### src/rtl/uart_pkg.sv
// uart_pkg -- definitions shared by the UART transmit and receive FSMs.
//   UART_DATA_W  : payload width of one frame
//   uart_state_e : frame-level state encoding (IDLE, START, DATA, PARITY, STOP)
//   even_par()   : even-parity bit of a data word (XOR of all bits)
package uart_pkg;

  localparam int UART_DATA_W = 8;

  typedef enum logic [2:0] {
    IDLE   = 3'b000,
    START  = 3'b001,
    DATA   = 3'b010,
    PARITY = 3'b011,
    STOP   = 3'b100
  } uart_state_e;

  function automatic logic even_par(input logic [UART_DATA_W-1:0] data);
    return ^data;
  endfunction

endpackage

### src/rtl/uart_rx_sync.sv
// uart_rx_sync -- multi-flop synchronizer for the asynchronous serial line.
// All stages reset to 1 so that the idle-high line does not look like a
// start bit straight out of reset.
//   clk, rst : clock, asynchronous active-high reset
//   d        : asynchronous input
//   q        : synchronized output (STAGES clk cycles of latency)
module uart_rx_sync #(
  parameter int STAGES = 2
) (
  input  logic clk,
  input  logic rst,
  input  logic d,
  output logic q
);

  logic [STAGES-1:0] sync_q;
  logic [STAGES-1:0] sync_d;

  always_comb begin
    sync_d = {sync_q[STAGES-2:0], d};
  end

  always_ff @(posedge clk or posedge rst) begin
    if (rst) sync_q <= '1;
    else     sync_q <= sync_d;
  end

  assign q = sync_q[STAGES-1];

endmodule

### src/rtl/uart_rx_fsm.sv
// uart_rx_fsm -- oversampling UART receiver.
// Frame: start(0), 8 data bits LSB first, even parity, stop(1).
// Optional build macro UART_RX_MAJORITY_EN: every sample point takes a 2-of-3
// vote over three consecutive ticks instead of a single sample.
// Ports:
//   clk, rst   : clock, asynchronous active-high reset
//   tick       : one-cycle oversample enable at OVERSAMPLE x baud
//   rx         : asynchronous serial input, idles high
//   rx_data    : last received byte, held until the next frame completes
//   rx_valid   : one-cycle strobe when rx_data/parity_err/frame_err update
//   rx_busy    : high while a frame is in progress
//   parity_err : received parity differs from even parity of rx_data
//   frame_err  : sampled stop bit was 0
//   dbg_state  : current FSM state (uart_state_e encoding)
// Handshake: rx_valid is a strobe with no ready; the consumer must capture
// rx_data and the flags on the cycle rx_valid is high (they stay held after).
module uart_rx_fsm
  import uart_pkg::*;
#(
  parameter int OVERSAMPLE  = 16,
  parameter int SYNC_STAGES = 2
) (
  input  logic                   clk,
  input  logic                   rst,
  input  logic                   tick,
  input  logic                   rx,
  output logic [UART_DATA_W-1:0] rx_data,
  output logic                   rx_valid,
  output logic                   rx_busy,
  output logic                   parity_err,
  output logic                   frame_err,
  output logic [2:0]             dbg_state
);

  localparam int CNT_W = $clog2(OVERSAMPLE);
  localparam int IDX_W = $clog2(UART_DATA_W);

`ifdef UART_RX_MAJORITY_EN
  // The vote needs one tick past the target, so the decision happens one
  // tick late; data-phase targets move one tick earlier to compensate and
  // keep the bit period at OVERSAMPLE ticks.
  localparam int VOTE_LAG = 1;
  localparam int BIT_TGT  = OVERSAMPLE - 2;
`else
  localparam int VOTE_LAG = 0;
  localparam int BIT_TGT  = OVERSAMPLE - 1;
`endif

  localparam logic [CNT_W-1:0] START_DEC = CNT_W'(OVERSAMPLE / 2 - 1 + VOTE_LAG);
  localparam logic [CNT_W-1:0] BIT_DEC   = CNT_W'(BIT_TGT + VOTE_LAG);
  localparam logic [IDX_W-1:0] IDX_LAST  = IDX_W'(UART_DATA_W - 1);

  logic rx_s;
  logic sample;

  uart_state_e            state_q, state_d;
  logic [CNT_W-1:0]       cnt_q, cnt_d;
  logic [IDX_W-1:0]       bit_idx_q, bit_idx_d;
  logic [UART_DATA_W-1:0] shift_q, shift_d;
  logic                   par_q, par_d;
  logic [UART_DATA_W-1:0] rx_data_q, rx_data_d;
  logic                   parity_err_q, parity_err_d;
  logic                   frame_err_q, frame_err_d;
  logic                   rx_valid_q, rx_valid_d;
  logic                   rx_busy_q, rx_busy_d;

  uart_rx_sync #(.STAGES(SYNC_STAGES)) u_sync (
    .clk (clk),
    .rst (rst),
    .d   (rx),
    .q   (rx_s)
  );

`ifdef UART_RX_MAJORITY_EN
  // hist_q[1] is rx_s two ticks ago, hist_q[0] one tick ago.
  logic [1:0] hist_q, hist_d;

  always_comb begin
    hist_d = hist_q;
    if (tick) hist_d = {hist_q[0], rx_s};
  end

  always_ff @(posedge clk or posedge rst) begin
    if (rst) hist_q <= 2'b11;
    else     hist_q <= hist_d;
  end

  assign sample = (hist_q[1] & hist_q[0]) | (hist_q[1] & rx_s) | (hist_q[0] & rx_s);
`else
  assign sample = rx_s;
`endif

  always_comb begin
    state_d      = state_q;
    cnt_d        = cnt_q;
    bit_idx_d    = bit_idx_q;
    shift_d      = shift_q;
    par_d        = par_q;
    rx_data_d    = rx_data_q;
    parity_err_d = parity_err_q;
    frame_err_d  = frame_err_q;
    rx_valid_d   = 1'b0;        // strobe drops on the next clk regardless of tick
    rx_busy_d    = rx_busy_q;

    if (tick) begin
      cnt_d = cnt_q + 1'b1;
      unique case (state_q)
        IDLE: begin
          cnt_d = '0;
          if (!rx_s) begin
            state_d   = START;
            rx_busy_d = 1'b1;
          end
        end
        START: begin
          if (cnt_q == START_DEC) begin
            cnt_d = '0;
            if (!sample) begin
              state_d   = DATA;
              bit_idx_d = '0;
            end else begin
              state_d   = IDLE;   // false start: glitch shorter than half a bit
              rx_busy_d = 1'b0;
            end
          end
        end
        DATA: begin
          if (cnt_q == BIT_DEC) begin
            cnt_d              = '0;
            shift_d[bit_idx_q] = sample;
            bit_idx_d          = bit_idx_q + 1'b1;
            if (bit_idx_q == IDX_LAST) state_d = PARITY;
          end
        end
        PARITY: begin
          if (cnt_q == BIT_DEC) begin
            cnt_d   = '0;
            par_d   = sample;
            state_d = STOP;
          end
        end
        STOP: begin
          if (cnt_q == BIT_DEC) begin
            cnt_d        = '0;
            rx_data_d    = shift_q;
            parity_err_d = par_q ^ even_par(shift_q);
            frame_err_d  = ~sample;
            rx_valid_d   = 1'b1;
            rx_busy_d    = 1'b0;
            state_d      = IDLE;
          end
        end
        default: begin
          cnt_d     = '0;
          rx_busy_d = 1'b0;
          state_d   = IDLE;
        end
      endcase
    end
  end

  always_ff @(posedge clk or posedge rst) begin
    if (rst) begin
      state_q      <= IDLE;
      cnt_q        <= '0;
      bit_idx_q    <= '0;
      shift_q      <= '0;
      par_q        <= 1'b0;
      rx_data_q    <= '0;
      parity_err_q <= 1'b0;
      frame_err_q  <= 1'b0;
      rx_valid_q   <= 1'b0;
      rx_busy_q    <= 1'b0;
    end else begin
      state_q      <= state_d;
      cnt_q        <= cnt_d;
      bit_idx_q    <= bit_idx_d;
      shift_q      <= shift_d;
      par_q        <= par_d;
      rx_data_q    <= rx_data_d;
      parity_err_q <= parity_err_d;
      frame_err_q  <= frame_err_d;
      rx_valid_q   <= rx_valid_d;
      rx_busy_q    <= rx_busy_d;
    end
  end

  assign rx_data    = rx_data_q;
  assign rx_valid   = rx_valid_q;
  assign rx_busy    = rx_busy_q;
  assign parity_err = parity_err_q;
  assign frame_err  = frame_err_q;
  assign dbg_state  = state_q;

endmodule
### config.mk
export PLATFORM = ihp-sg13g2
export DESIGN_NAME = uart_rx_fsm
export DESIGN_NICKNAME = d
export VERILOG_FILES = /design/src/rtl/uart_pkg.sv /design/src/rtl/uart_rx_sync.sv /design/src/rtl/uart_rx_fsm.sv
export SDC_FILE = /design/constraint.sdc
export NUM_CORES = 1
export LEC_CHECK = 0
export ABC_AREA = 1
export ABC_CLOCK_PERIOD_IN_PS = 2000
export BUFFER_PORTS_ARGS = -buffer_cell sg13g2_buf_1
export CAP_MARGIN = 0
export CORE_UTILIZATION = 61
export CTS_BUF_LIST = sg13g2_buf_4 sg13g2_buf_8 sg13g2_buf_16
export DETAILED_ROUTE_END_ITERATION = 10
export PLACE_DENSITY = 0.85
export SETUP_SLACK_MARGIN = 0.4
export SYNTH_ARGS = -nofsm -noshare
export SYNTH_HDL_FRONTEND = slang
export SYNTH_HIERARCHICAL = 1
export SYNTH_SLANG_ARGS = --single-unit
### constraint.sdc
create_clock -name clk -period 2 [get_ports clk]
set_clock_uncertainty 0.15 [all_clocks]
set_input_delay 0.2 -clock clk [delete_from_list [all_inputs] [get_ports clk]]
set_output_delay 0.2 -clock clk [all_outputs]
set_load 0.05 [all_outputs]
==> flow_summary_export.csv, run 1 <==
group,metric,value,unit
status,outcome,"finished clean",
cells_and_area,nets,221,
sta,fin_crit,1.41,ns
detailed_routing,via_per_inst,5.82,
clock_network,htree_levels,3,
flow_run,cap_violations,0,
sta,setup_tns,0,ns
logic_synthesis,syn-instance-count,183,
setup_path,cp.arrival,1.36,ns
clock_network,cts-root-buf,"buf_4",
sta,rsz0062_at_grt,"no",
placement,dpl_worst_slack,0.632,ns
power,peakVddDrop,5.15,mV
logic_synthesis,netlist_top_cells_area,"dfrbpq_1 (56%), nand2_1 (9.7%), nor2_1 (4.7%)",
logic_synthesis,syn_avg_cell_area,15.9,um^2
setup_path,r2r_end,"parity_err$_DFFE_PP0P_",
cells_and_area,diodes,0,
global_routing,first_global_vias,1284,
global_routing,grt_pass1_wl,7550,um
worst_hold_path,holdCritPathClass,"input pin to asynchronous set/reset pin",
setup_path,r2r_cells,9,
logic_synthesis,synth_fp_nets,187,
global_routing,top_usage_layer,"Metal2",
power,p_clk_share,18.8,%
floorplan,die_y,104,um
sta,tightest_slew,0.240,ns
detailed_routing,routed_wl,4370,um
logic_synthesis,synth_top_area_share,55.5,%
floorplan,start_util,66.0,%
logic_synthesis,syn_area,2910,um^2
floorplan,die_x,104,um
placement,io_buffers,18,
clock_network,clock_sinks,33,
logic_synthesis,synth_top_area_cell,"dfrbpq_1",
clock_network,cts_buffer_depth,2,
global_routing,grt_max_degree,9,
floorplan,dieArea,10800,um^2
setup_path,cp.required,1.95,ns
cells_and_area,design_area,3240,um^2
sta,setup_viol_count_final,0,
detailed_routing,num_vias,1291,
clock_network,clkSlewWorstSetupHoldPaths,0.04,ns
detailed_routing,drc,0,
sta,holdWs,0.0431,ns
cells_and_area,layout_commonest_cell,"nand2_1",
global_routing,metal4_usage,0,%
setup_path,path_class,"flip-flop to flip-flop",
placement,placed_cells,205,
setup_path,cp-end-kind,"flip-flop",
power,seqPwrFrac,60.6,%
placement,gp_congestion,0.475,
detailed_routing,drt_first_iter_violations,107,
setup_path,worst-path-max-fanout,8,
power,swShare,26.9,%
cells_and_area,area_growth,11.3,%
sta,drv_fanout,0,
power,combPwrFrac,20.6,%
clock_network,cts_tree,"done",
global_routing,gr-total-overflow,0,
logic_synthesis,yosys_warnings,4,
sta,fmax,708,MHz
power,cellPowerDensity,550,nW/um^2
power,intPower,1.30,mW
power,power_switching,0.478,mW
floorplan,core.rowCount,17,
sta,maxSlewViolCount,0,
global_routing,metal3_usage,10.2,%
floorplan,core,4410,um^2
placement,dp_hpwl,3320,um
logic_synthesis,ys_types,23,
power,static-leakage-power,91.5,nW
cells_and_area,instances_no_fill,222,
floorplan,nWellTaps,0,
sta,final_hold_viol_count,0,
setup_path,rrSetupSlack,0.59,ns
cells_and_area,fill_cells,194,
sta,fin_ws,0.588,ns
logic_synthesis,ys_ff_latch,33,
clock_network,cts_made_buffers,9,
clock_network,clock_latency,0.22,ns
global_routing,track_usage,6.35,%
setup_path,critPathLaunchType,"flip-flop",
detailed_routing,ant_nets,0,
sta,finalCritPeriodShare,70.6,%
detailed_routing,drt_pass1_iterations,4,
global_routing,antenna_found_initial,0,
cells_and_area,drive_above_1_share,10.4,%
sta,slew_headroom,90.4,%
detailed_routing,avgRoutedWirePerCell,19.7,um
placement,placed_cell_area,3050,um^2
floorplan,io-pin-count,19,
setup_path,regToRegStartpoint,"cnt_q[1]$_DFFE_PP0P_",
global_routing,metal2_usage,15.9,%
logic_synthesis,synth-seq-area-share,55.5,%
cells_and_area,mostFrequentLayoutCells,"nand2_1 (39), dfrbpq_1 (33), inv_1 (27), buf_1 (23), nor2_1 (19)",
kinds of logic after synthesis:
family                    synth area share (%)
DFF                                       55.5
xor gates and xnor gates                  2.49
and+or+nand+nor                           25.5
muxes                                     3.37
AOI/OAI and AO/OA                         7.54
buffers and inverters                     5.55
power by group through the flow:
| stage | combinational (mW) | sequential (mW) | clock, mW |
|---|---|---|---|
| after detailed placement | 0.362 | 1.09 | 0 |
| after global placement | 0.353 | 1.08 | 0 |
| after CTS | 0.367 | 1.08 | 0.342 |
| after global routing | 0.415 | 1.09 | 0.377 |
| after floorplan | 0.229 | 1.13 | 0 |
| final | 0.367 | 1.08 | 0.335 |
layout make-up:
cell class | count | area [um^2] | share of cell area, %
Clock buffer | 9 | 131 | 4.03
Clock inverter | 7 | 38.1 | 1.18
Inverter | 24 | 138 | 4.26
Multi-Input combinational cell | 125 | 1130 | 35.0
Sequential cell | 33 | 1620 | 49.9
Timing Repair Buffer | 24 | 183 | 5.66
cells in the mapped netlist, drive strengths merged:
master,instances
nand4,1
inv,24
a21oi,13
nand2b,5
nor3,4
nor2b,1
xnor2,4
nand2,42
buf,1
mux2,5
and3,1
and2,1
nor2,21
nand3,15
xor2,1
a22oi,1
dfrbpq,33
o21ai,10
state kept, by name (all words and copies together) (netlist names), 2 cells and up:
signal         count
bit_idx_q          3
cnt_q              4
dbg_state          3
rx_data            8
shift_q            8
u_sync/sync_q      2
worst max-delay path, cell delays in order (launching register included):
cell,delay (ns)
dfrbpq_1,0.21
nand3_1,0.13
inv_2,0.06
nand2_2,0.09
nor2_2,0.14
nand2_2,0.18
buf_1,0.19
inv_1,0.06
nand2_1,0.06
nand2_1,0.03
through the flow:
stage	util [%]	total power [mW]
after floorplan	-	1.36
after global routing	73.4	1.88
final	73.4	1.78
after global placement	69.2	1.43
after detailed placement	69.2	1.45
after CTS	73.4	1.78
what timing repair did:
item / CTS / global route
gates resized for setup: 0 / 0
hold buffers: 1 / 0
hold endpoints to repair: 1 / 0
setup buffers: 0 / 0
how the worst max path moves through the flow:
stage,from,slack [ns],cells after the start,endpoint
6_report,cnt_q[1]$_DFFE_PP0P_,0.59,9,parity_err$_DFFE_PP0P_
2_1_floorplan,dbg_state[2]$_DFFE_PP0P_,0.70,9,shift_q[1]$_DFFE_PP0P_
3_5_place_dp,cnt_q[1]$_DFFE_PP0P_,0.63,9,parity_err$_DFFE_PP0P_
5_1_grt,cnt_q[1]$_DFFE_PP0P_,0.42,7,rx_data[0]$_DFFE_PP0P_
4_1_cts,cnt_q[1]$_DFFE_PP0P_,0.57,7,rx_data[0]$_DFFE_PP0P_
3_3_place_gp,cnt_q[1]$_DFFE_PP0P_,0.68,9,parity_err$_DFFE_PP0P_
layer usage:
| metal | share of wire (%) | routed length [um] |
|---|---|---|
| Metal5 | 0 | 0 |
| Metal4 | 4.0 | 177 |
| Metal3 | 46 | 2010 |
| Metal2 | 50 | 2180 |
Power figures use the tool's default switching activity.
==> inputs of run 2 (changes only) <==
- ABC_CLOCK_PERIOD_IN_PS: 2000 -> 1300
- CORE_UTILIZATION: 61 -> 57
- PLACE_DENSITY: 0.85 -> 0.8
- clock period: 2 -> 1.3 ns (I/O delays scaled with it)
==> run 2 against run 1 <==
Highest routed layer unchanged; largest cell class unchanged; cell area grew 21%; maximum frequency is 6.3% higher; combinational power grew to 2.8 times the previous value; core utilization is 7.5 points higher; the run now ends with setup timing unresolved.
==> flow_summary_export.csv, run 2 (same netlist as run 1, synthesis figures left out) <==
group,metric,value,unit
status,outcome,"finished, violations left",
status,violations,"setup timing",
sta,final_hold_viol_count,0,
power,power.total,3.25,mW
detailed_routing,drc,0,
global_routing,grt_max_degree,9,
setup_path,cpMostUsedCell,"nand3_1",
detailed_routing,drt_first_iter_violations,134,
setup_path,slowest_stage,"dfrbpq_2",
placement,placed_cell_area,3110,um^2
setup_path,path_class,"flip-flop to flip-flop",
detailed_routing,num_vias,1534,
sta,fmax,752,MHz
sta,slew_headroom,90.7,%
setup_path,cp-end-kind,"flip-flop",
setup_path,regToRegStartpoint,"cnt_q[0]$_DFFE_PP0P_",
setup_path,path_cells,"nand3_1 > inv_2 > nand2_2 > nor3_2 > buf_2 > nand3_1 > o21ai_1",
setup_path,rrSetupSlack,-0.03,ns
sta,rsz0062_at_grt,"yes",
clock_network,htree_levels,3,
floorplan,die_x,106,um
sta,finalCritPeriodShare,102,%
floorplan,nWellTaps,0,
cells_and_area,design_area,3910,um^2
worst_hold_path,holdCritPathClass,"input pin to asynchronous set/reset pin",
global_routing,first_global_vias,1434,
power,power_switching,0.958,mW
sta,tightest_slew,0.232,ns
setup_path,slowest_delay,0.20,ns
power,combPwrFrac,31.6,%
placement,io_buffers,18,
sta,fin_ws,-0.0293,ns
global_routing,antenna_found_initial,0,
sta,maxSlewViolCount,0,
floorplan,dieArea,11300,um^2
power,swShare,29.4,%
clock_network,cts_made_buffers,9,
power,intPower,2.29,mW
global_routing,gr-total-overflow,0,
power,static-leakage-power,92.7,nW
cells_and_area,nets,256,
detailed_routing,avgRoutedWirePerCell,24.0,um
placement,placed_cells,207,
floorplan,die_y,106,um
global_routing,track_usage,7.01,%
floorplan,start_util,60.2,%
power,cellPowerDensity,832,nW/um^2
detailed_routing,drt_pass1_iterations,4,
clock_network,clkSlewWorstSetupHoldPaths,0.04,ns
sta,setup_tns,-0.0293,ns
power,p_clk_share,16.1,%
placement,gp_congestion,0.473,
cells_and_area,area_growth,34.4,%
cells_and_area,mostFrequentLayoutCells,"dfrbpq_1 (27), buf_1 (27), nand2_1 (25), inv_1 (22), buf_2 (19)",
clock_network,cts_buffer_depth,2,
sta,setup_viol_count_final,1,
sta,drv_fanout,0,
setup_path,r2r_cells,7,
clock_network,cts_tree,"done",
setup_path,cp.required,1.22,ns
cells_and_area,diodes,0,
setup_path,r2r_end,"shift_q[5]$_DFFE_PP0P_",
clock_network,cts-root-buf,"buf_4",
setup_path,cp.arrival,1.25,ns
floorplan,core.rowCount,18,
detailed_routing,ant_nets,0,
power,seqPwrFrac,52.3,%
detailed_routing,via_per_inst,5.97,
cells_and_area,drive_above_1_share,37.4,%
floorplan,core,4830,um^2
clock_network,clock_latency,0.22,ns
cells_and_area,instances_no_fill,257,
flow_run,cap_violations,0,
global_routing,grt_pass1_wl,8520,um
setup_path,critPathLaunchType,"flip-flop",
setup_path,worst-path-max-fanout,5,
power,peakVddDrop,12.4,mV
sta,fin_crit,1.33,ns
placement,dp_hpwl,3320,um
floorplan,io-pin-count,19,
detailed_routing,routed_wl,6180,um
clock_network,clock_sinks,33,
-- run 2: cell types whose count changed in the layout (fill, tap and decap cells not counted), sizes merged --
cell,change
dlygate4sd3,+1
buf,+34
-- run 2: how the worst max path moves through the flow --
stage                               from                     end  slack [ns]  cells after the start
floorplan           cnt_q[0]$_DFFE_PP0P_  rx_data[7]$_DFFE_PP0P_        0.13                      7
global placement    cnt_q[2]$_DFFE_PP0P_  shift_q[6]$_DFFE_PP0P_        0.12                      7
detailed placement  cnt_q[0]$_DFFE_PP0P_  shift_q[4]$_DFFE_PP0P_        0.08                      7
CTS                 cnt_q[2]$_DFFE_PP0P_  shift_q[5]$_DFFE_PP0P_        0.14                      7
global route        cnt_q[0]$_DFFE_PP0P_  shift_q[5]$_DFFE_PP0P_       -0.08                      7
finish              cnt_q[0]$_DFFE_PP0P_  shift_q[5]$_DFFE_PP0P_       -0.03                      7
-- run 2: layer usage --
layer   up-vias  routed length (um)  part of all wire [%]  track usage, %
Metal1      764                   -                     -               -
Metal2      687                3370                    55            19.6
Metal3       83                2270                    37            9.68
Metal4        0                 535                   8.7               0
Metal5        -                   0                     0               0
-- run 2: cell type report --
cell class | instances | area (um^2)
Inverter | 24 | 154
Clock inverter | 7 | 38.1
Fill cell | 175 | 922
Clock buffer | 9 | 131
Multi-Input combinational cell | 125 | 1270
Sequential cell | 33 | 1630
Timing Repair Buffer | 59 | 695
-- run 2: power by group through the flow --
stage,logic (mW),registers (mW),clock network [mW]
after detailed placement,0.580,1.69,0
after global placement,0.567,1.68,0
after floorplan,0.374,1.76,0
after CTS,0.782,1.66,0.528
final,1.03,1.70,0.523
after global routing,1.11,1.71,0.576
-- run 2: repair_timing --
action	4_1_cts	5_1_grt
cloned	0	0
pin swaps	19	14
setup buffers	21	11
hold endpoints to repair	3	0
hold buffers	2	0
gates resized for setup	37	38
endpoints found under the setup margin	43	37
-- run 2: critical path, delay by kind of cell (launching register included) --
kind | cells | cell delay (ns)
buffers and inverters | 2 | 0.19
DFF | 1 | 0.20
AOI/OAI and AO/OA | 1 | 0.16
and+or+nand+nor | 4 | 0.49
-- run 2: metrics by stage --
| stage | hold WS [ns] | worst slack [ns] | utilization [%] |
|---|---|---|---|
| final | 0.0291 | -0.0293 | 80.9 |
| after global routing | 0.0208 | -0.0810 | 80.9 |
| after CTS | 0.0118 | 0.137 | 75.1 |
| after detailed placement | 0.0418 | 0.0805 | 64.4 |
| after global placement | 0.0385 | 0.119 | 64.4 |
| after floorplan | 0.0278 | 0.133 | - |
==> inputs of run 3 (changes only) <==
- SYNTH_HIERARCHICAL: 1 -> default
==> run 3 against run 2 <==
Clock power is 1% lower; maximum frequency is 3.4% higher; die area is 0.21% lower; critical path type unchanged; cell area is 4.4% lower; count of clock-buffer cells in the layout stayed put; highest routed layer unchanged; core utilization is 3.5 points lower; critical endpoint is now rx_busy$_DFFE_PP0P_; hold slack better by 0.014 ns; global-route usage hardly changed; the run now ends clean; area after synthesis is 0.31% lower; combinational power is 21% lower; setup slack better by 0.044 ns.
==> flow_summary_export.csv, run 3 <==
group,metric,value,unit
clock_network,clkSlewWorstSetupHoldPaths,0.04,ns
cells_and_area,mostFrequentLayoutCells,"nand2_1 (35), buf_1 (34), dfrbpq_1 (25), inv_1 (22), nand2_2 (17)",
logic_synthesis,ys_types,21,
setup_path,path_class,"flip-flop to flip-flop",
detailed_routing,via_per_inst,5.62,
cells_and_area,design_area,3740,um^2
detailed_routing,wl_metal4,268,um
detailed_routing,wl_metal2,3220,um
setup_path,crit_end,"rx_busy$_DFFE_PP0P_",
power,peakVddDrop,6.46,mV
cells_and_area,drive_above_1_share,29.0,%
sta,rsz0062_at_grt,"yes",
power,static-leakage-power,94.6,nW
sta,final_hold_viol_count,0,
setup_path,path_cells,"inv_2 > nand3_1 > buf_1 > nand2_1 > a22oi_1 > buf_2 > nand2_2 > nand2_1 > nand2_1",
logic_synthesis,synthTopCellsByCount,"nand2_1 (47), dfrbpq_1 (33), inv_1 (22), nand3_1 (12), nor2_1 (12)",
setup_path,rrSetupSlack,0.01,ns
floorplan,io-pin-count,19,
power,combPwrFrac,26.7,%
status,outcome,"finished clean",
setup_path,critPathLaunchType,"flip-flop",
detailed_routing,drt_first_iter_violations,116,
floorplan,core,4830,um^2
setup_path,regToRegStartpoint,"dbg_state[1]$_DFFE_PP0P_",
setup_path,cp-end-kind,"flip-flop",
setup_path,cp_num_cells,9,
global_routing,antenna_found_initial,0,
logic_synthesis,synth_top_area_share,55.7,%
setup_path,cpLargestDelayFamily,"simple AND/OR/NAND/NOR gates",
setup_path,cp.required,1.25,ns
global_routing,gr-total-overflow,0,
detailed_routing,drt_pass1_iterations,4,
cells_and_area,layout_commonest_cell,"nand2_1",
logic_synthesis,ys_ff_latch,33,
setup_path,worst-path-max-fanout,6,
worst_hold_path,whs_path_depth,0,
setup_path,path_buf_inv,3,
clock_network,clock_sinks,33,
clock_network,htree_levels,3,
global_routing,track_usage,7.00,%
sta,finalCritPeriodShare,98.9,%
power,intPower,2.17,mW
global_routing,grt_max_degree,9,
logic_synthesis,syn-instance-count,182,
cells_and_area,nets,254,
detailed_routing,drc,0,
power,swShare,28.4,%
logic_synthesis,yosys_warnings,1,
power,power_switching,0.861,mW
sta,fmax,778,MHz
detailed_routing,num_vias,1434,
clock_network,cts_made_buffers,9,
setup_path,r2r_cells,9,
placement,dp_hpwl,3580,um
sta,maxSlewViolCount,0,
global_routing,first_global_vias,1356,
setup_path,worstSetupStartpoint,"dbg_state[1]$_DFFE_PP0P_",
floorplan,start_util,60.0,%
logic_synthesis,synth_fp_nets,186,
setup_path,slowest_delay,0.24,ns
logic_synthesis,synth_top_area_cell,"dfrbpq_1",
clock_network,cts_buffer_depth,2,
detailed_routing,avgRoutedWirePerCell,21.4,um
sta,slew_headroom,90.2,%
logic_synthesis,synth-seq-area-share,55.7,%
sta,setup_viol_count_final,0,
detailed_routing,ant_nets,0,
clock_network,cts_tree,"done",
floorplan,die_x,106,um
logic_synthesis,yosys_most_used_dff,"dfrbpq_1",
sta,drv_fanout,0,
setup_path,slowest_stage,"dfrbpq_2",
detailed_routing,routed_wl,5460,um
setup_path,cpMostUsedCell,"nand2_1",
flow_run,cap_violations,0,
setup_path,cp.arrival,1.24,ns
worst_hold_path,holdCritPathClass,"flip-flop to flip-flop",
power,p_clk_share,17.0,%
detailed_routing,wl_metal3,1970,um
sta,tightest_slew,0.246,ns
placement,placed_cell_area,3170,um^2
sta,fin_crit,1.29,ns
floorplan,core.rowCount,18,
logic_synthesis,syn_area,2900,um^2
cells_and_area,area_growth,29.0,%
floorplan,die_y,106,um
clock_network,cts-root-buf,"buf_4",
floorplan,nWellTaps,0,
placement,gp_congestion,0.462,
clock_network,clock_latency,0.22,ns
floorplan,dieArea,11300,um^2
setup_path,r2r_end,"rx_busy$_DFFE_PP0P_",
logic_synthesis,syn_avg_cell_area,15.9,um^2
power,seqPwrFrac,56.3,%
sta,holdWs,0.0435,ns
power,cellPowerDensity,811,nW/um^2
placement,io_buffers,18,
logic_synthesis,netlist_top_cells_area,"dfrbpq_1 (56%), nand2_1 (12%), inv_1 (4.1%)",
cells_and_area,diodes,0,
logic_synthesis,synth_most_common_cell,"nand2_1",
global_routing,grt_pass1_wl,8350,um
[run 3: routing by layer]
metal / vias up / track usage [%] / part of all wire, %
Metal3: 44 / 8.77 / 36
Metal5: - / 0 / 0
Metal4: 0 / 0 / 4.9
Metal2: 636 / 20.7 / 59
Metal1: 754 / - / -
[run 3: final cells by class]
| type | count | area (um^2) |
|---|---|---|
| inverters | 24 | 151 |
| fillers | 199 | 1090 |
| clock inverters | 7 | 38.1 |
| flip-flops and latches | 33 | 1630 |
| multi-input cells | 124 | 1210 |
| clock buffers | 9 | 131 |
| repair buffers | 58 | 579 |
[run 3: metrics by stage]
stage,TNS [ns],utilization (%),instances,worst slack [ns],power [mW]
finish,0,77.4,255,0.0147,3.03
global route,-0.309,77.4,255,-0.0655,3.17
CTS,0,74.7,246,0.0905,2.90
detailed placement,0,65.6,211,0.0483,2.29
global placement,0,65.6,211,0.104,2.25
floorplan,0,-,182,0.182,2.14
[run 3: power groups by stage]
stage | sequential (mW) | clock (mW) | combinational (mW)
3_3_place_gp | 1.70 | 0 | 0.555
4_1_cts | 1.70 | 0.529 | 0.678
5_1_grt | 1.72 | 0.576 | 0.876
6_report | 1.71 | 0.517 | 0.809
2_1_floorplan | 1.78 | 0 | 0.364
3_5_place_dp | 1.71 | 0 | 0.577
[run 3: timing repair]
action | in CTS | in global routing
endpoints found under the setup margin | 45 | 36
endpoints found under the hold margin | 2 | 2
hold buffers | 2 | 1
resized for setup | 33 | 11
setup buffers | 17 | 8
pin swaps | 13 | 10
[run 3: cells by family after synthesis]
| logic type | share of synthesized area, % |
|---|---|
| flops | 55.7 |
| compound gates | 5.81 |
| buf+inv | 5.13 |
| simple gates | 27.1 |
| xor+xnor | 2.50 |
| mux | 3.75 |
[run 3: worst min-delay path by stage]
stage,startpoint,end,slack [ns]
global route,u_sync.sync_q[0]$_DFF_PP1_,u_sync.sync_q[1]$_DFF_PP1_,0.05
detailed placement,u_sync.sync_q[0]$_DFF_PP1_,u_sync.sync_q[1]$_DFF_PP1_,0.04
floorplan,rx,u_sync.sync_q[0]$_DFF_PP1_,0.03
CTS,rst,shift_q[3]$_DFFE_PP0P_,0.001
finish,u_sync.sync_q[0]$_DFF_PP1_,u_sync.sync_q[1]$_DFF_PP1_,0.04
global placement,u_sync.sync_q[0]$_DFF_PP1_,u_sync.sync_q[1]$_DFF_PP1_,0.04
[run 3: worst reg2reg max path, stage delays in order, from the launching register on]
cell,delay (ns)
dfrbpq_2,0.24
inv_2,0.05
nand3_1,0.07
buf_1,0.08
nand2_1,0.12
a22oi_1,0.16
buf_2,0.14
nand2_2,0.05
nand2_1,0.05
nand2_1,0.05
